**config.mk**
```make
export PLATFORM = asap7
export DESIGN_NAME = ip_amba_axi_master_cmd_arb
export DESIGN_NICKNAME = d
export VERILOG_FILES = /design/src/rtl/ip_amba_axi_master_cmd_arb.sv
export SDC_FILE = /design/constraint.sdc
export NUM_CORES = 1
export LEC_CHECK = 0
export BUFFER_PORTS_ARGS = -buffer_cell BUFx2_ASAP7_75t_R
export CELL_PAD_IN_SITES_DETAIL_PLACEMENT = 0
export CELL_PAD_IN_SITES_GLOBAL_PLACEMENT = 1
export CORE_ASPECT_RATIO = 0.7
export CORE_UTILIZATION = 35
export CORNER = TC
export DETAILED_ROUTE_END_ITERATION = 6
export PLACE_DENSITY_LB_ADDON = 0.12
export SLEW_MARGIN = 15
export SYNTH_ARGS = -nofsm -noshare
export SYNTH_HDL_FRONTEND = slang
export SYNTH_SLANG_ARGS = --single-unit
```
**constraint.sdc**
```tcl
# times in ps, capacitances in fF
create_clock -name ACLK -period 570 [get_ports ACLK]
set_input_delay 28.5 -clock ACLK [delete_from_list [all_inputs] [get_ports ACLK]]
set_output_delay 28.5 -clock ACLK [all_outputs]
set_load 10 [all_outputs]
```
**src/rtl/ip_amba_axi_master_cmd_arb.sv**
```systemverilog
`default_nettype none
// ============================================================================
// Module      : ip_amba_axi_master_cmd_arb (+ per-direction channel helper)
// Description : Round-robin AW/AR command arbiter with outstanding-burst
//               credit tracking and ID-routed completion pulses.
// Revision    : 1.0 - initial release
// ============================================================================

module ip_amba_axi_master_cmd_arb_chan #(
    parameter int NUM_REQ   = 4,
    parameter int ADDR_W    = 32,
    parameter int ID_W      = 3,
    parameter int MAX_OUTST = 15
) (
    input  logic                      clk,
    input  logic                      i_rst_n,
    input  logic [NUM_REQ-1:0]        i_req_valid,
    output logic [NUM_REQ-1:0]        o_req_ready,
    input  logic [NUM_REQ*ADDR_W-1:0] i_req_addr,
    input  logic [NUM_REQ*8-1:0]      i_req_len,
    input  logic [NUM_REQ*3-1:0]      i_req_size,
    input  logic [NUM_REQ*2-1:0]      i_req_burst,
    output logic [ID_W-1:0]           o_ax_id,
    output logic [ADDR_W-1:0]         o_ax_addr,
    output logic [7:0]                o_ax_len,
    output logic [2:0]                o_ax_size,
    output logic [1:0]                o_ax_burst,
    output logic                      o_ax_valid,
    input  logic                      i_ax_ready,
    input  logic                      i_cpl,
    input  logic [ID_W-1:0]           i_cpl_id,
    input  logic                      i_cpl_err,
    output logic [NUM_REQ-1:0]        o_done,
    output logic [NUM_REQ-1:0]        o_err,
    output logic [3:0]                o_outst,
    output logic                      o_cnt_err_set
);

    localparam int IDX_W = $clog2(NUM_REQ);

    localparam logic [0:0] S_IDLE  = 1'b0;
    localparam logic [0:0] S_ISSUE = 1'b1;

    localparam logic [3:0]       c_max_outst = 4'(MAX_OUTST);
    localparam logic [IDX_W-1:0] c_last_rst  = IDX_W'(NUM_REQ - 1);

    logic [0:0]         r_state;
    logic [0:0]         w_state_nxt;
    logic [IDX_W-1:0]   r_last_grant;
    logic [IDX_W-1:0]   w_sel;
    logic               w_found;
    logic               w_grant;
    logic               w_ax_hs;
    logic [ADDR_W-1:0]  w_addr;
    logic [7:0]         w_len;
    logic [2:0]         w_size;
    logic [1:0]         w_burst;
    logic [NUM_REQ-1:0] w_done_nxt;
    logic [NUM_REQ-1:0] w_err_nxt;

    logic [ID_W-1:0]    r_id;
    logic [ADDR_W-1:0]  r_addr;
    logic [7:0]         r_len;
    logic [2:0]         r_size;
    logic [1:0]         r_burst;
    logic [3:0]         r_outst;
    logic [NUM_REQ-1:0] r_done;
    logic [NUM_REQ-1:0] r_err;

    // Two passes: requesters above last_grant first, then wrap to the rest.
    always_comb begin
        w_found = 1'b0;
        w_sel   = '0;
        for (int i = 0; i < NUM_REQ; i++) begin
            if (!w_found && i_req_valid[i] && (IDX_W'(i) > r_last_grant)) begin
                w_found = 1'b1;
                w_sel   = IDX_W'(i);
            end
        end
        for (int i = 0; i < NUM_REQ; i++) begin
            if (!w_found && i_req_valid[i] && (IDX_W'(i) <= r_last_grant)) begin
                w_found = 1'b1;
                w_sel   = IDX_W'(i);
            end
        end
    end

    always_comb begin
        w_addr  = '0;
        w_len   = '0;
        w_size  = '0;
        w_burst = '0;
        for (int i = 0; i < NUM_REQ; i++) begin
            if (w_sel == IDX_W'(i)) begin
                w_addr  = i_req_addr[i*ADDR_W +: ADDR_W];
                w_len   = i_req_len[i*8 +: 8];
                w_size  = i_req_size[i*3 +: 3];
                w_burst = i_req_burst[i*2 +: 2];
            end
        end
    end

    // Credit check uses the registered count, so a same-cycle completion
    // cannot open a slot.
    assign w_grant = i_rst_n && (r_state == S_IDLE) && w_found && (r_outst < c_max_outst);

    always_comb begin
        o_req_ready = '0;
        for (int i = 0; i < NUM_REQ; i++) begin
            if (w_grant && (w_sel == IDX_W'(i))) begin
                o_req_ready[i] = 1'b1;
            end
        end
    end

    always_comb begin
        w_state_nxt = r_state;
        case (r_state)
            S_IDLE:  if (w_grant)    w_state_nxt = S_ISSUE;
            S_ISSUE: if (i_ax_ready) w_state_nxt = S_IDLE;
            default: w_state_nxt = S_IDLE;
        endcase
    end

    assign o_ax_valid = (r_state == S_ISSUE);
    assign w_ax_hs    = o_ax_valid & i_ax_ready;

    always_ff @(posedge clk or negedge i_rst_n) begin
        if (!i_rst_n) begin
            r_state      <= S_IDLE;
            r_last_grant <= c_last_rst;
            r_id         <= '0;
            r_addr       <= '0;
            r_len        <= '0;
            r_size       <= '0;
            r_burst      <= '0;
        end else begin
            r_state <= w_state_nxt;
            if (w_grant) begin
                r_last_grant <= w_sel;
                r_id         <= ID_W'(w_sel);
                r_addr       <= w_addr;
                r_len        <= w_len;
                r_size       <= w_size;
                r_burst      <= w_burst;
            end
        end
    end

    assign o_cnt_err_set = i_cpl && (r_outst == 4'd0);

    always_ff @(posedge clk or negedge i_rst_n) begin
        if (!i_rst_n) begin
            r_outst <= 4'd0;
        end else if (w_ax_hs && !i_cpl) begin
            r_outst <= r_outst + 4'd1;
        end else if (!w_ax_hs && i_cpl && (r_outst != 4'd0)) begin
            r_outst <= r_outst - 4'd1;
        end
    end

    // IDs beyond the requester range still retire a credit but pulse nobody.
    always_comb begin
        w_done_nxt = '0;
        w_err_nxt  = '0;
        for (int i = 0; i < NUM_REQ; i++) begin
            if (i_cpl && (i_cpl_id == ID_W'(i))) begin
                w_done_nxt[i] = 1'b1;
                w_err_nxt[i]  = i_cpl_err;
            end
        end
    end

    always_ff @(posedge clk or negedge i_rst_n) begin
        if (!i_rst_n) begin
            r_done <= '0;
            r_err  <= '0;
        end else begin
            r_done <= w_done_nxt;
            r_err  <= w_err_nxt;
        end
    end

    assign o_ax_id    = r_id;
    assign o_ax_addr  = r_addr;
    assign o_ax_len   = r_len;
    assign o_ax_size  = r_size;
    assign o_ax_burst = r_burst;
    assign o_outst    = r_outst;
    assign o_done     = r_done;
    assign o_err      = r_err;

endmodule

module ip_amba_axi_master_cmd_arb #(
    parameter int NUM_REQ   = 4,
    parameter int ADDR_W    = 32,
    parameter int ID_W      = 3,
    parameter int MAX_OUTST = 15
) (
    input  logic                      ACLK,
    input  logic                      ARESETn,
    input  logic [NUM_REQ-1:0]        req_wvalid,
    output logic [NUM_REQ-1:0]        req_wready,
    input  logic [NUM_REQ*ADDR_W-1:0] req_waddr,
    input  logic [NUM_REQ*8-1:0]      req_wlen,
    input  logic [NUM_REQ*3-1:0]      req_wsize,
    input  logic [NUM_REQ*2-1:0]      req_wburst,
    input  logic [NUM_REQ-1:0]        req_rvalid,
    output logic [NUM_REQ-1:0]        req_rready,
    input  logic [NUM_REQ*ADDR_W-1:0] req_raddr,
    input  logic [NUM_REQ*8-1:0]      req_rlen,
    input  logic [NUM_REQ*3-1:0]      req_rsize,
    input  logic [NUM_REQ*2-1:0]      req_rburst,
    output logic [ID_W-1:0]           AWID,
    output logic [ADDR_W-1:0]         AWADDR,
    output logic [7:0]                AWLEN,
    output logic [2:0]                AWSIZE,
    output logic [1:0]                AWBURST,
    output logic                      AWVALID,
    input  logic                      AWREADY,
    output logic [ID_W-1:0]           ARID,
    output logic [ADDR_W-1:0]         ARADDR,
    output logic [7:0]                ARLEN,
    output logic [2:0]                ARSIZE,
    output logic [1:0]                ARBURST,
    output logic                      ARVALID,
    input  logic                      ARREADY,
    input  logic [ID_W-1:0]           BID,
    input  logic [1:0]                BRESP,
    input  logic                      BVALID,
    input  logic                      BREADY,
    input  logic [ID_W-1:0]           RID,
    input  logic [1:0]                RRESP,
    input  logic                      RLAST,
    input  logic                      RVALID,
    input  logic                      RREADY,
    output logic [NUM_REQ-1:0]        wr_done,
    output logic [NUM_REQ-1:0]        rd_done,
    output logic [NUM_REQ-1:0]        wr_err,
    output logic [NUM_REQ-1:0]        rd_err,
    output logic [3:0]                wr_outst,
    output logic [3:0]                rd_outst,
    output logic                      cnt_err
);

    logic w_wr_cpl;
    logic w_rd_cpl;
    logic w_wr_cnt_err;
    logic w_rd_cnt_err;
    logic w_unused;
    logic r_cnt_err;

    assign w_wr_cpl = BVALID & BREADY;
    assign w_rd_cpl = RVALID & RREADY & RLAST;
    // Only RESP[1] distinguishes SLVERR/DECERR from OKAY/EXOKAY.
    assign w_unused = ^{BRESP[0], RRESP[0]};

    ip_amba_axi_master_cmd_arb_chan #(
        .NUM_REQ   (NUM_REQ),
        .ADDR_W    (ADDR_W),
        .ID_W      (ID_W),
        .MAX_OUTST (MAX_OUTST)
    ) u_wr_chan (
        .clk           (ACLK),
        .i_rst_n       (ARESETn),
        .i_req_valid   (req_wvalid),
        .o_req_ready   (req_wready),
        .i_req_addr    (req_waddr),
        .i_req_len     (req_wlen),
        .i_req_size    (req_wsize),
        .i_req_burst   (req_wburst),
        .o_ax_id       (AWID),
        .o_ax_addr     (AWADDR),
        .o_ax_len      (AWLEN),
        .o_ax_size     (AWSIZE),
        .o_ax_burst    (AWBURST),
        .o_ax_valid    (AWVALID),
        .i_ax_ready    (AWREADY),
        .i_cpl         (w_wr_cpl),
        .i_cpl_id      (BID),
        .i_cpl_err     (BRESP[1]),
        .o_done        (wr_done),
        .o_err         (wr_err),
        .o_outst       (wr_outst),
        .o_cnt_err_set (w_wr_cnt_err)
    );

    ip_amba_axi_master_cmd_arb_chan #(
        .NUM_REQ   (NUM_REQ),
        .ADDR_W    (ADDR_W),
        .ID_W      (ID_W),
        .MAX_OUTST (MAX_OUTST)
    ) u_rd_chan (
        .clk           (ACLK),
        .i_rst_n       (ARESETn),
        .i_req_valid   (req_rvalid),
        .o_req_ready   (req_rready),
        .i_req_addr    (req_raddr),
        .i_req_len     (req_rlen),
        .i_req_size    (req_rsize),
        .i_req_burst   (req_rburst),
        .o_ax_id       (ARID),
        .o_ax_addr     (ARADDR),
        .o_ax_len      (ARLEN),
        .o_ax_size     (ARSIZE),
        .o_ax_burst    (ARBURST),
        .o_ax_valid    (ARVALID),
        .i_ax_ready    (ARREADY),
        .i_cpl         (w_rd_cpl),
        .i_cpl_id      (RID),
        .i_cpl_err     (RRESP[1]),
        .o_done        (rd_done),
        .o_err         (rd_err),
        .o_outst       (rd_outst),
        .o_cnt_err_set (w_rd_cnt_err)
    );

    always_ff @(posedge ACLK or negedge ARESETn) begin
        if (!ARESETn) begin
            r_cnt_err <= 1'b0;
        end else if (w_wr_cnt_err || w_rd_cnt_err) begin
            r_cnt_err <= 1'b1;
        end
    end

    assign cnt_err = r_cnt_err;

endmodule
`default_nettype wire

```
==> reports/qor_table.md, run 1 <==
| Parameter | This run | Unit |
|---|---|---|
| Status | complete, no violations | - |
| Number of global-route vias before repair | 12.2k | - |
| Worst max-slew margin expressed relative to the limit | 0.260 | - |
| Global route overflow | 0 | - |
| Nature of the critical path endpoint | output port | - |
| Number of placed I/O pins | 518 | - |
| Slew Viols, Final | 0 | - |
| Nature of the critical path startpoint | register | - |
| Number of vias per cell after detailed routing | 6.80 | - |
| Maximum clock skew at final layout | 6.21 | ps |
| Synth Flop Type | DFFASRHQNx1_ASAP7_75t_R | - |
| Global-route wire length before repair | 6460 | um |
| First-pass iteration count of the detailed router | 5 | - |
| Layout-stage area growth over the synthesis result | 59.2 | % |
| Area post-placement | 160 | um^2 |
| Critical-path top delay cell | DFFASRHQNx1_ASAP7_75t_R | - |
| Nets | 2117 | - |
| Standard-cell row count | 56 | - |
| Max FO, Critical Path | 46 | - |
| Post-CTS Setup Inserts | 0 | - |
| H-Tree Depth | 4 | - |
| Horizontal die dimension | 24.0 | um |
| Mapped Area | 118 | um^2 |
| Final period demand of the worst path | 443 | ps |
| Total Routed Length | 4370 | um |
| Path class of the lowest-slack min-delay path | in -> reg | - |
| Largest net degree at the start of global routing | 55 | - |
| Number of violations of the max-capacitance limit | 0 | - |
| WL M4 | 617 | um |
| Cell leakage power | 135 | nW |
| Die extent in y | 17.4 | um |
| Largest delay contributor family on the critical path | simple AND/OR/NAND/NOR gates | - |
| Post-route cell area | 189 | um^2 |
| Overall Power | 2.20 | mW |
| Final HPWL from detailed placement | 3250 | um |
| Clock slew at the register clock pins of the worst setup and hold paths | 12 | ps |
| Max Buffers Root-to-Sink | 2 | - |
| # DRC | 0 | - |
| Worst path buffer plus inverter count | 2 | - |
| CORE AREA | 331 | um^2 |
| PortBufs | 513 | - |
| Final estimated routing congestion in global placement | 0.558 | - |
| Number of cells on the critical path | 5 | - |
| Fraction of registers with async set or reset after synthesis | 1.00 | - |
| Portion of the post-synthesis area used by sequential elements | 0.400 | - |
| Final Hold Vio Count | 0 | - |
| Power density cells | 11700 | nW/um^2 |
| DRT iter0 DRCs | 251 | - |
| Post-synth top area cell | DFFASRHQNx1_ASAP7_75t_R | - |
| Leading cell type by number of instances after synthesis | INVx1_ASAP7_75t_R | - |
| Wire length on M3 | 1830 | um |
| Post-detailed-route wirelength per cell | 2.36 | um |
| Routed Antenna Nets | 0 | - |
| Total clock sinks | 125 | - |
| Count of endpoints failing setup in the final report | 0 | - |
| Largest stage delay on the critical path | 96 | ps |
| Number of standard cells after synthesis | 833 | - |
| Dominant combinational cell family by area after synthesis | compound AO/OA/AOI/OAI gates | - |
| Diodes inserted | 0 | - |
| Maximum clock rate | 2.26 | GHz |
| Top cell type's share of synthesized area | 0.400 | - |
| Global-route usage over all layers | 0.124 | - |
| Total negative slack for setup checks | 0 | ps |
| Clock root cell | BUFx8_ASAP7_75t_R | - |
| Critical Path, Cell by Cell | INVx5 > OA211x2 > OR3x2 > AND2x2 > BUFx2 | - |
| Worst voltage drop across the vdd grid | 5.01 | mV |
| Post-synth top cells | INVx1_ASAP7_75t_R (187), DFFASRHQNx1_ASAP7_75t_R (125), OA22x2_ASAP7_75t_R (91) | - |
| Period Utilization, post-route | 0.777 | - |
| Cell types with the largest area share after synthesis | DFFASRHQNx1_ASAP7_75t_R (40%), OA22x2_ASAP7_75t_R (11%), AO221x1_ASAP7_75t_R (11%) | - |
| Count of different cell masters after synthesis | 38 | - |
| Initial Utilization | 0.357 | - |
| Parity-gate share of the synthesized area counting xor and xnor cells | 0.00542 | - |
| Share of the core filled with cells | 0.569 | - |
| Critical setup path kind | reg -> out | - |
| Fraction of the mapped netlist area in compound gates | 0.377 | - |
| Post-synthesis share of cell area spent on full adders, half adders and majority gates | 0.00689 | - |
| Vias after detailed routing | 12.6k | - |
| Cells on Worst Hold Path | 3 | - |
| Yosys warnings | 1 | - |
| Number of buffers added by the clock tree synthesis step | 17 | - |
| Die area | 417 | um^2 |
| Transition at the pin with the smallest max-transition slack | 237 | ps |
| Post-synthesis share of cell area spent on and, or, nand and nor gates | 0.0895 | - |
| Reg2reg path depth | 8 | - |
| Setup repair after global routing missed its margin | false | - |
| Count of state elements after synthesis | 125 | - |
| CP Data Arrival Time | 414 | ps |
| Wire length the detailed router placed on M2 | 1450 | um |
| Post-cts repair resize count | 0 | - |
| Avg Synthesized Cell Area | 0.142 | um^2 |
| Critical Path RT | 542 | ps |
| TritonCTS clock tree | built | - |
| Share of layout cells above drive strength 1 | 0.569 | - |
| Worst-skew pair later-pin latency | 78 | ps |
==> through the flow <==
stage / instances / hold WS, ps / worst slack, ps
after floorplan: 958 / 1.83 / 226
after global placement: 1525 / 45.3 / 201
after detailed placement: 1525 / 45.7 / 200
after CTS: 1843 / 0.0322 / 126
after global routing: 1851 / 0.139 / 113
final: 1851 / 3.68 / 127
==> per-layer routing <==
layer  GRT usage  vias up  part of all wire
M4        0.0651      411              0.14
M1             -     4652                 -
M5        0.0726        0              0.11
M7             0        -                 0
M2         0.258     6396              0.33
M6             0        0                 0
M3         0.223     1122              0.42
==> registers in the layout (all words and copies together) (netlist names) <==
register and count:
cnt_err 1, u_rd_chan.o_ax_addr 32, u_rd_chan.o_ax_burst 2, u_rd_chan.o_ax_id 2, u_rd_chan.o_ax_len 8, u_rd_chan.o_ax_size 3, u_rd_chan.o_ax_valid 1, u_rd_chan.o_done 4
u_rd_chan.o_err 4, u_rd_chan.o_outst 4, u_rd_chan.r_last_grant 2, u_wr_chan.o_ax_addr 32, u_wr_chan.o_ax_burst 2, u_wr_chan.o_ax_id 2, u_wr_chan.o_ax_len 8, u_wr_chan.o_ax_size 3
u_wr_chan.o_ax_valid 1, u_wr_chan.o_done 4, u_wr_chan.o_err 4, u_wr_chan.o_outst 4, u_wr_chan.r_last_grant 2
==> where the power goes <==
group | leakage, nW | internal (mW) | switching [mW]
clock network | 11.1 | 0.251 | 0.128
registers | 22.4 | 0.426 | 0.0537
logic | 102 | 0.507 | 0.834
==> layout make-up <==
class / count / area [um^2]
Timing Repair Buffer: 819 / 59.9
Sequential cell: 125 / 47.4
Multi-Input combinational cell: 447 / 56.8
Fill cell: 2010 / 143
Tie cell: 127 / 5.55
Clock inverter: 7 / 0.569
Clock buffer: 25 / 6.72
Tap cell: 112 / 3.27
Inverter: 189 / 8.34
==> logic make-up (layout without fill, tap and decap cells) <==
family,Yosys count,after routing
AO/OA/AOI/OAI,321,321
adder cells (fa/ha/maj),4,4
buffers and inverters,259,1040
flip-flops,125,125
XOR/XNOR,4,4
AND/OR/NAND/NOR,118,118
other,2,127
==> path summary, 6_finish.rpt <==
check | startpoint | end | slack, ps
setup reg to reg | u_wr_chan.r_last_grant[1]$_DFFE_PN1P_ | u_wr_chan.o_ax_addr[9]$_DFFE_PN0P_ | 159
setup / recovery | u_wr_chan.r_last_grant[1]$_DFFE_PN1P_ | req_wready[0] | 127
hold / removal | req_wlen[16] | u_wr_chan.o_ax_len[0]$_DFFE_PN0P_ | 4
min in group asynchronous | ARESETn | u_wr_chan.r_last_grant[1]$_DFFE_PN1P_ | 20
max in group asynchronous | ARESETn | u_rd_chan.o_ax_len[6]$_DFFE_PN0P_ | 455
hold reg to reg | u_wr_chan.o_ax_id[1]$_DFFE_PN0P_ | u_wr_chan.o_ax_id[1]$_DFFE_PN0P_ | 58
==> cells in the final DEF, fill, tap and decap left out, types with 4 or more instances in the layout <==
| cell | n |
|---|---|
| AND2x2_ASAP7_75t_R | 12 |
| AND3x1_ASAP7_75t_R | 19 |
| AND4x1_ASAP7_75t_R | 9 |
| AO21x1_ASAP7_75t_R | 13 |
| AO221x1_ASAP7_75t_R | 88 |
| AO221x2_ASAP7_75t_R | 6 |
| AO22x1_ASAP7_75t_R | 48 |
| BUFx10_ASAP7_75t_R | 4 |
| BUFx16f_ASAP7_75t_R | 16 |
| BUFx2_ASAP7_75t_R | 807 |
| BUFx3_ASAP7_75t_R | 12 |
| BUFx8_ASAP7_75t_R | 4 |
| DFFASRHQNx1_ASAP7_75t_R | 125 |
| FAx1_ASAP7_75t_R | 4 |
| INVx1_ASAP7_75t_R | 187 |
| INVx4_ASAP7_75t_R | 4 |
| NAND2x1_ASAP7_75t_R | 53 |
| NOR2x1_ASAP7_75t_R | 13 |
| OA21x2_ASAP7_75t_R | 10 |
| OA22x2_ASAP7_75t_R | 91 |
| OAI21x1_ASAP7_75t_R | 7 |
| OAI22x1_ASAP7_75t_R | 45 |
| OR2x2_ASAP7_75t_R | 6 |
| TIEHIx1_ASAP7_75t_R | 125 |
| XNOR2x2_ASAP7_75t_R | 4 |
==> repair_timing <==
item | in CTS | in global routing
endpoints found under the hold margin | 149 | 8
setup endpoints to repair | 0 | 0
hold buffers | 286 | 8
==> worst min-delay path, cell delays in order <==
cell and delay (ps):
BUFx2_ASAP7_75t_R 15, AO221x1_ASAP7_75t_R 24, OA22x2_ASAP7_75t_R 25
Note: power is estimated with default switching activity, not from simulation.
==> run 2: changes to the inputs <==
--- a/config.mk
+++ b/config.mk
@@ -9,7 +9,7 @@
 export CELL_PAD_IN_SITES_DETAIL_PLACEMENT = 0
 export CELL_PAD_IN_SITES_GLOBAL_PLACEMENT = 1
 export CORE_ASPECT_RATIO = 0.7
-export CORE_UTILIZATION = 35
+export CORE_UTILIZATION = 32
 export CORNER = TC
 export DETAILED_ROUTE_END_ITERATION = 6
 export PLACE_DENSITY_LB_ADDON = 0.12
==> constraint.sdc (replaced) <==
# times in ps, capacitances in fF
create_clock -name ACLK -period 380 [get_ports ACLK]
set_input_delay 19 -clock ACLK [delete_from_list [all_inputs] [get_ports ACLK]]
set_output_delay 19 -clock ACLK [all_outputs]
set_load 10 [all_outputs]
==> reports/qor_table.md, run 2 (synthesized netlist as in run 1, its figures left out) <==
| Parameter | This run | Unit | Delta |
|---|---|---|---|
| Status | complete, no violations | - | unchanged |
| Routed Antenna Nets | 0 | - | unchanged |
| CORE AREA | 366 | um^2 | was 331 um^2 |
| Storage element area | 47.4 | um^2 | unchanged |
| Global-route wire length before repair | 6500 | um | was 6460 um |
| Nets | 2237 | - | was 2117 |
| Period Utilization, post-route | 0.970 | - |  |
| Path class of the lowest-slack min-delay path | in -> async | - | was in -> reg |
| Proportion of total power due to net switching | 0.456 | - | was 0.462 |
| Proportion of power drawn by the clock network | 0.165 | - | was 0.172 |
| Max Buffers Root-to-Sink | 2 | - | unchanged |
| Worst r2r src | u_wr_chan.r_last_grant[1]$_DFFE_PN1P_ | - | unchanged |
| Layout-stage area growth over the synthesis result | 67.4 | % | was 59.2% |
| Worst max-slew margin expressed relative to the limit | 0.266 | - | was 0.260 |
| Wire length the detailed router placed on M2 | 1540 | um | was 1450 um |
| Share of layout cells above drive strength 1 | 0.597 | - | was 0.569 |
| Number of violations of the max-capacitance limit | 0 | - | unchanged |
| DRT iter0 DRCs | 346 | - | was 251 |
| Horizontal die dimension | 25.0 | um | was 24.0 um |
| Internal power summed over all cells | 1.84 | mW | was 1.18 mW |
| Most common cell after layout, fill and taps aside | BUFx2_ASAP7_75t_R | - | unchanged |
| Clock slew at the register clock pins of the worst setup and hold paths | 14 | ps | was 12 ps |
| Gate power share | 0.628 | - | was 0.610 |
| Net switching component of the power | 1.55 | mW | was 1.02 mW |
| Final Hold Vio Count | 0 | - | unchanged |
| Worst voltage drop across the vdd grid | 4.84 | mV | was 5.01 mV |
| Total of fill cells in the finished design | 2152 | - | was 2010 |
| Critical setup path kind | reg -> out | - | unchanged |
| Reg2reg path depth | 9 | - | was 8 |
| PortBufs | 513 | - | unchanged |
| Nature of the critical path endpoint | output port | - | unchanged |
| Maximum clock rate | 2.71 | GHz |  |
| Final period demand of the worst path | 368 | ps |  |
| Diodes inserted | 0 | - | unchanged |
| Total negative slack for setup checks | 0 | ps | unchanged |
| Top layer in use | M5 | - | unchanged |
| Vias after detailed routing | 13.1k | - | was 12.6k |
| Multi-input gate area in the final layout | 56.8 | um^2 | unchanged |
| Number of buffers added by the clock tree synthesis step | 17 | - | unchanged |
| Power density cells | 17100 | nW/um^2 | was 11700 nW/um^2 |
| Max FO, Critical Path | 46 | - | unchanged |
| Final HPWL from detailed placement | 3310 | um | was 3250 um |
| Cell leakage power | 146 | nW | was 135 nW |
| Final estimated routing congestion in global placement | 0.572 | - | was 0.558 |
| Post-route cell area | 198 | um^2 | was 189 um^2 |
| Global route overflow | 0 | - | unchanged |
| Overall Power | 3.39 | mW | was 2.20 mW |
| Nature of the critical path startpoint | register | - | unchanged |
| Setup repair after global routing missed its margin | true | - | was false |
| WL M4 | 569 | um | was 617 um |
| First-pass iteration count of the detailed router | 4 | - | was 5 |
| Total Routed Length | 4510 | um | was 4370 um |
| Worst setup slack for register-to-register paths | 21 | ps | was 159 ps |
| Worst-skew pair later-pin latency | 80 | ps | was 78 ps |
| CP Data Arrival Time | 349 | ps | was 414 ps |
| Number of vias per cell after detailed routing | 6.63 | - | was 6.80 |
| Worst setup path startpoint | u_wr_chan.r_last_grant[1]$_DFFE_PN1P_ | - | unchanged |
| Wire length on M3 | 1850 | um | was 1830 um |
| TritonCTS clock tree | built | - | unchanged |
| Standard-cell row count | 59 | - | was 56 |
| Clock root cell | BUFx8_ASAP7_75t_R | - | unchanged |
| Post-detailed-route wirelength per cell | 2.28 | um | was 2.36 um |
| Critical Path RT | 361 | ps | was 542 ps |
| Global-route usage over all layers | 0.116 | - | was 0.124 |
| H-Tree Depth | 4 | - | unchanged |
| Total clock sinks | 125 | - | unchanged |
| Number of placed I/O pins | 518 | - | unchanged |
| Reg-to-Reg End | u_wr_chan.o_ax_addr[6]$_DFFE_PN0P_ | - | was u_wr_chan.o_ax_addr[9]$_DFFE_PN0P_ |
| Transition at the pin with the smallest max-transition slack | 235 | ps | was 237 ps |
| Slew Viols, Final | 0 | - | unchanged |
| Initial Utilization | 0.324 | - | was 0.357 |
| Die extent in y | 18.1 | um | was 17.4 um |
| Post-route worst setup slack | 11.6 | ps | was 127 ps |
| Largest net degree at the start of global routing | 60 | - | was 55 |
| Die area | 452 | um^2 | was 417 um^2 |
| # DRC | 0 | - | unchanged |
| Maximum clock skew at final layout | 7.64 | ps | was 6.21 ps |
| Area post-placement | 161 | um^2 | was 160 um^2 |
| Count of endpoints failing setup in the final report | 0 | - | unchanged |
| Top library cells by usage in the layout, fill and taps aside | BUFx2_ASAP7_75t_R (904), INVx1_ASAP7_75t_R (187), DFFASRHQNx1_ASAP7_75t_R (125), TIEHIx1_ASAP7_75t_R (125), OA22x2_ASAP7_75t_R (91) | - | was BUFx2_ASAP7_75t_R (807), INVx1_ASAP7_75t_R (187), DFFASRHQNx1_ASAP7_75t_R (125), TIEHIx1_ASAP7_75t_R (125), OA22x2_ASAP7_75t_R (91) |
| Proportion of power drawn by flip-flops and latches | 0.207 | - | was 0.218 |
| Number of global-route vias before repair | 12.2k | - | about the same |
| Dpl ws | 63.6 | ps | was 200 ps |
-- run 2: area by class of cell --
type / count / share of cell area
tap: 118 / 0.0174
clock inverter: 7 / 0.00302
inverter: 189 / 0.0421
timing repair buffer: 939 / 0.351
sequential: 125 / 0.239
tie: 127 / 0.0280
multi-input combinational: 447 / 0.286
clock buffer: 25 / 0.0329
-- run 2: through the flow --
step | util | std cells | hold slack (ps)
floorplan | - | 958 | -7.67
global placement | 0.441 | 1540 | 28.3
detailed placement | 0.441 | 1540 | 28.3
CTS | 0.526 | 1898 | -17.7
global route | 0.542 | 1977 | 0.0396
finish | 0.542 | 1977 | 3.56
-- run 2: layer usage --
| metal | global-route usage | up-vias |
|---|---|---|
| M6 | 0 | 0 |
| M7 | 0 | - |
| M4 | 0.0573 | 439 |
| M5 | 0.0805 | 0 |
| M2 | 0.243 | 6773 |
| M1 | - | 4892 |
| M3 | 0.201 | 1008 |
-- run 2: what timing repair did --
item | CTS | global route
setup buffers | 7 | 6
gates resized for setup | 0 | 5
endpoints found under the hold margin | 125 | 27
cloned | 0 | 1
pin swaps | 0 | 1
hold buffers | 319 | 72
endpoints found under the setup margin | 3 | 5
-- run 2: how the worst max path moves through the flow --
stage	to	slack, ps
2_1_floorplan	u_wr_chan.o_outst[2]$_DFFE_PN0P_	36
3_3_place_gp	req_wready[0]	63
3_5_place_dp	req_wready[0]	64
4_1_cts	req_wready[1]	2
5_1_grt	req_wready[2]	-1
6_report	req_wready[0]	12
-- run 2: power by group through the flow --
stage / Clock [mW] / Sequential, mW / Combinational (mW)
finish: 0.558 / 0.702 / 2.13
detailed placement: 0 / 0.728 / 1.79
floorplan: 0 / 0.708 / 1.44
CTS: 0.565 / 0.705 / 2.05
global placement: 0 / 0.726 / 1.79
global route: 0.579 / 0.710 / 2.20
-- run 2: critical path, stage by stage (launching register included) --
cell and delay, ps:
DFFASRHQNx1_ASAP7_75t_R 72, INVx5_ASAP7_75t_R 15, OA211x2_ASAP7_75t_R 43, OR3x2_ASAP7_75t_R 37, BUFx6f_ASAP7_75t_R 25, AND2x2_ASAP7_75t_R 34, BUFx2_ASAP7_75t_R 35
==> run 3: changes to the inputs <==
--- a/config.mk
+++ b/config.mk
@@ -6,10 +6,8 @@
 export NUM_CORES = 1
 export LEC_CHECK = 0
 export BUFFER_PORTS_ARGS = -buffer_cell BUFx2_ASAP7_75t_R
-export CELL_PAD_IN_SITES_DETAIL_PLACEMENT = 0
-export CELL_PAD_IN_SITES_GLOBAL_PLACEMENT = 1
 export CORE_ASPECT_RATIO = 0.7
-export CORE_UTILIZATION = 32
+export CORE_UTILIZATION = 35
 export CORNER = TC
 export DETAILED_ROUTE_END_ITERATION = 6
 export PLACE_DENSITY_LB_ADDON = 0.12
==> reports/qor_table.md, run 3 (synthesized netlist as in run 1, its figures left out) <==
| Parameter | This run | Unit | Delta |
|---|---|---|---|
| Worst max-slew margin expressed relative to the limit | 0.319 | - | was 0.266 |
| Global-route usage over all layers | 0.125 | - | was 0.116 |
| Final Hold Vio Count | 0 | - | unchanged |
| Nets | 2235 | - | was 2237 |
| CP Data Arrival Time | 351 | ps | was 349 ps |
| Initial Utilization | 0.357 | - | was 0.324 |
| Cells on Worst Hold Path | 4 | - |  |
| Worst setup path startpoint | u_rd_chan.r_last_grant[0]$_DFFE_PN1P_ | - | was u_wr_chan.r_last_grant[1]$_DFFE_PN1P_ |
| Internal power summed over all cells | 1.84 | mW | about the same |
| Total of fill cells in the finished design | 1849 | - | was 2152 |
| Total Routed Length | 4400 | um | was 4510 um |
| Final HPWL from detailed placement | 3190 | um | was 3310 um |
| Reg-to-Reg End | u_rd_chan.o_ax_addr[31]$_DFFE_PN0P_ | - | was u_wr_chan.o_ax_addr[6]$_DFFE_PN0P_ |
| Share of layout cells above drive strength 1 | 0.597 | - | about the same |
| Total clock sinks | 125 | - | unchanged |
| CORE AREA | 331 | um^2 | was 366 um^2 |
| Placed instance count | 1538 | - | was 1540 |
| Net switching component of the power | 1.56 | mW | was 1.55 mW |
| Critical setup path kind | reg -> out | - | unchanged |
| Transition at the pin with the smallest max-transition slack | 218 | ps | was 235 ps |
| Clock root cell | BUFx8_ASAP7_75t_R | - | unchanged |
| Top library cells by usage in the layout, fill and taps aside | BUFx2_ASAP7_75t_R (904), INVx1_ASAP7_75t_R (187), DFFASRHQNx1_ASAP7_75t_R (125), TIEHIx1_ASAP7_75t_R (125), OA22x2_ASAP7_75t_R (91) | - | unchanged |
| PortBufs | 513 | - | unchanged |
| Nature of the critical path endpoint | output port | - | unchanged |
| Wire length the detailed router placed on M2 | 1480 | um | was 1540 um |
| Nature of the critical path startpoint | register | - | unchanged |
| M2 GRT Util | 0.270 | - | was 0.243 |
| Setup repair after global routing missed its margin | false | - | was true |
| Path class of the lowest-slack min-delay path | in -> reg | - | was in -> async |
| Largest net degree at the start of global routing | 77 | - | was 60 |
| TritonCTS clock tree | built | - | unchanged |
| Status | complete, no violations | - | unchanged |
| First-pass iteration count of the detailed router | 4 | - | unchanged |
| Period Utilization, post-route | 0.974 | - | was 0.970 |
| Die area | 417 | um^2 | was 452 um^2 |
| Maximum clock skew at final layout | 7.26 | ps | was 7.64 ps |
| Count of endpoints failing setup in the final report | 0 | - | unchanged |
| Final period demand of the worst path | 370 | ps | was 368 ps |
| Post-route cell area | 198 | um^2 | about the same |
| Global-route wire length before repair | 6510 | um | was 6500 um |
| Maximum clock rate | 2.70 | GHz | was 2.71 GHz |
| Worst r2r src | u_rd_chan.r_last_grant[0]$_DFFE_PN1P_ | - | was u_wr_chan.r_last_grant[1]$_DFFE_PN1P_ |
| Grt M4 use | 0.0568 | - | was 0.0573 |
| Most common cell after layout, fill and taps aside | BUFx2_ASAP7_75t_R | - | unchanged |
| # DRC | 0 | - | unchanged |
| Layout-stage area growth over the synthesis result | 67.3 | % | was 67.4% |
| Area post-placement | 162 | um^2 | was 161 um^2 |
| Die extent in y | 17.4 | um | was 18.1 um |
| Number of vias per cell after detailed routing | 6.73 | - | was 6.63 |
| Routed Antenna Nets | 0 | - | unchanged |
| Storage element area | 47.4 | um^2 | unchanged |
| Number of placed I/O pins | 518 | - | unchanged |
| Diodes inserted | 0 | - | unchanged |
| Total negative slack for setup checks | 0 | ps | unchanged |
| Cell leakage power | 146 | nW | about the same |
| Global routing M3 resource utilization | 0.225 | - | was 0.201 |
| Worst-case hold path end point | u_rd_chan.o_ax_addr[29]$_DFFE_PN0P_ | - |  |
| Proportion of power drawn by flip-flops and latches | 0.208 | - | was 0.207 |
| Max FO, Critical Path | 8 | - | was 46 |
| Post-detailed-route wirelength per cell | 2.23 | um | was 2.28 um |
| Clock slew at the register clock pins of the worst setup and hold paths | 13 | ps | was 14 ps |
| H-Tree Depth | 4 | - | unchanged |
| Worst setup slack for register-to-register paths | 15 | ps | was 21 ps |
| Final estimated routing congestion in global placement | 0.556 | - | was 0.572 |
| Gate power share | 0.625 | - | was 0.628 |
| Multi-input gate area in the final layout | 57.0 | um^2 | was 56.8 um^2 |
| Proportion of power drawn by the clock network | 0.167 | - | was 0.165 |
| Slew Viols, Final | 0 | - | unchanged |
| Peak-usage layer in the global routing report | M2 | - | unchanged |
| Standard-cell row count | 56 | - | was 59 |
| Number of violations of the max-capacitance limit | 0 | - | unchanged |
| Max Buffers Root-to-Sink | 2 | - | unchanged |
| Final Non-Filler Cells | 1969 | - | was 1977 |
| DRT iter0 DRCs | 287 | - | was 346 |
| Worst-skew pair later-pin latency | 79 | ps | was 80 ps |
| Reg2reg path depth | 8 | - | was 9 |
| Critical Path RT | 361 | ps | about the same |
| Hold path startpoint | req_raddr[125] | - |  |
| Vias after detailed routing | 13.3k | - | was 13.1k |
| Wire length on M3 | 1890 | um | was 1850 um |
| Global route overflow | 0 | - | unchanged |
| Horizontal die dimension | 24.0 | um | was 25.0 um |
| Number of buffers added by the clock tree synthesis step | 17 | - | unchanged |
| Worst voltage drop across the vdd grid | 7.46 | mV | was 4.84 mV |
| WL M4 | 594 | um | was 569 um |
| Proportion of total power due to net switching | 0.459 | - | was 0.456 |
| Number of global-route vias before repair | 12.3k | - | was 12.2k |
| Overall Power | 3.39 | mW | about the same |
| Power density cells | 17100 | nW/um^2 | about the same |
## run 3: timing repair
action / 4_1_cts / 5_1_grt
setup buffers: 3 / 2
endpoints found under the hold margin: 166 / 28
hold buffers: 318 / 74
gates cloned: 2 / 0
endpoints found under the setup margin: 3 / 1
resized for setup: 3 / 1
pin swaps: 1 / 0
## run 3: layout make-up
class,count,share of cell area
tap,112,0.0165
tie,127,0.0280
inverter,189,0.0421
multi-input combinational,448,0.288
sequential,125,0.239
clock inverter,10,0.00464
timing repair buffer,936,0.350
clock buffer,22,0.0318
## run 3: power groups by stage
stage	clock, mW	sequential, mW	combinational [mW]
6_report	0.566	0.706	2.12
5_1_grt	0.587	0.714	2.19
4_1_cts	0.571	0.706	2.05
3_5_place_dp	0	0.716	1.81
3_3_place_gp	0	0.715	1.80
2_1_floorplan	0	0.708	1.44
## run 3: worst max path at each step
stage | end | cells past startpoint
after floorplan | u_wr_chan.o_outst[2]$_DFFE_PN0P_ | 8
after global placement | u_rd_chan.o_ax_addr[2]$_DFFE_PN0P_ | 5
after detailed placement | u_rd_chan.o_ax_len[7]$_DFFE_PN0P_ | 5
after CTS | req_rready[2] | 6
after global routing | req_rready[3] | 6
final | req_rready[3] | 6
## run 3: per-stage QoR
stage	setup WS, ps	hold WS (ps)	utilization
6_report	9.80	4.95	0.598
4_1_cts	1.36	-17.3	0.581
5_1_grt	2.60	0.0842	0.598
2_1_floorplan	36.0	-7.67	-
3_3_place_gp	57.7	24.8	0.487
3_5_place_dp	53.8	24.7	0.487
## run 3: routing by layer
metal / vias to the layer above / share of wire
M1: 4890 / -
M2: 6830 / 0.34
M3: 1119 / 0.43
M4: 415 / 0.14
M5: 0 / 0.099
M6: 0 / 0
M7: - / 0
## run 3: worst max-delay path, stage by stage (launching register included)
cell	delay (ps)
DFFASRHQNx1_ASAP7_75t_R	83
AND2x2_ASAP7_75t_R	39
AO21x1_ASAP7_75t_R	22
AO32x1_ASAP7_75t_R	29
AO21x1_ASAP7_75t_R	35
AND3x1_ASAP7_75t_R	26
BUFx2_ASAP7_75t_R	36
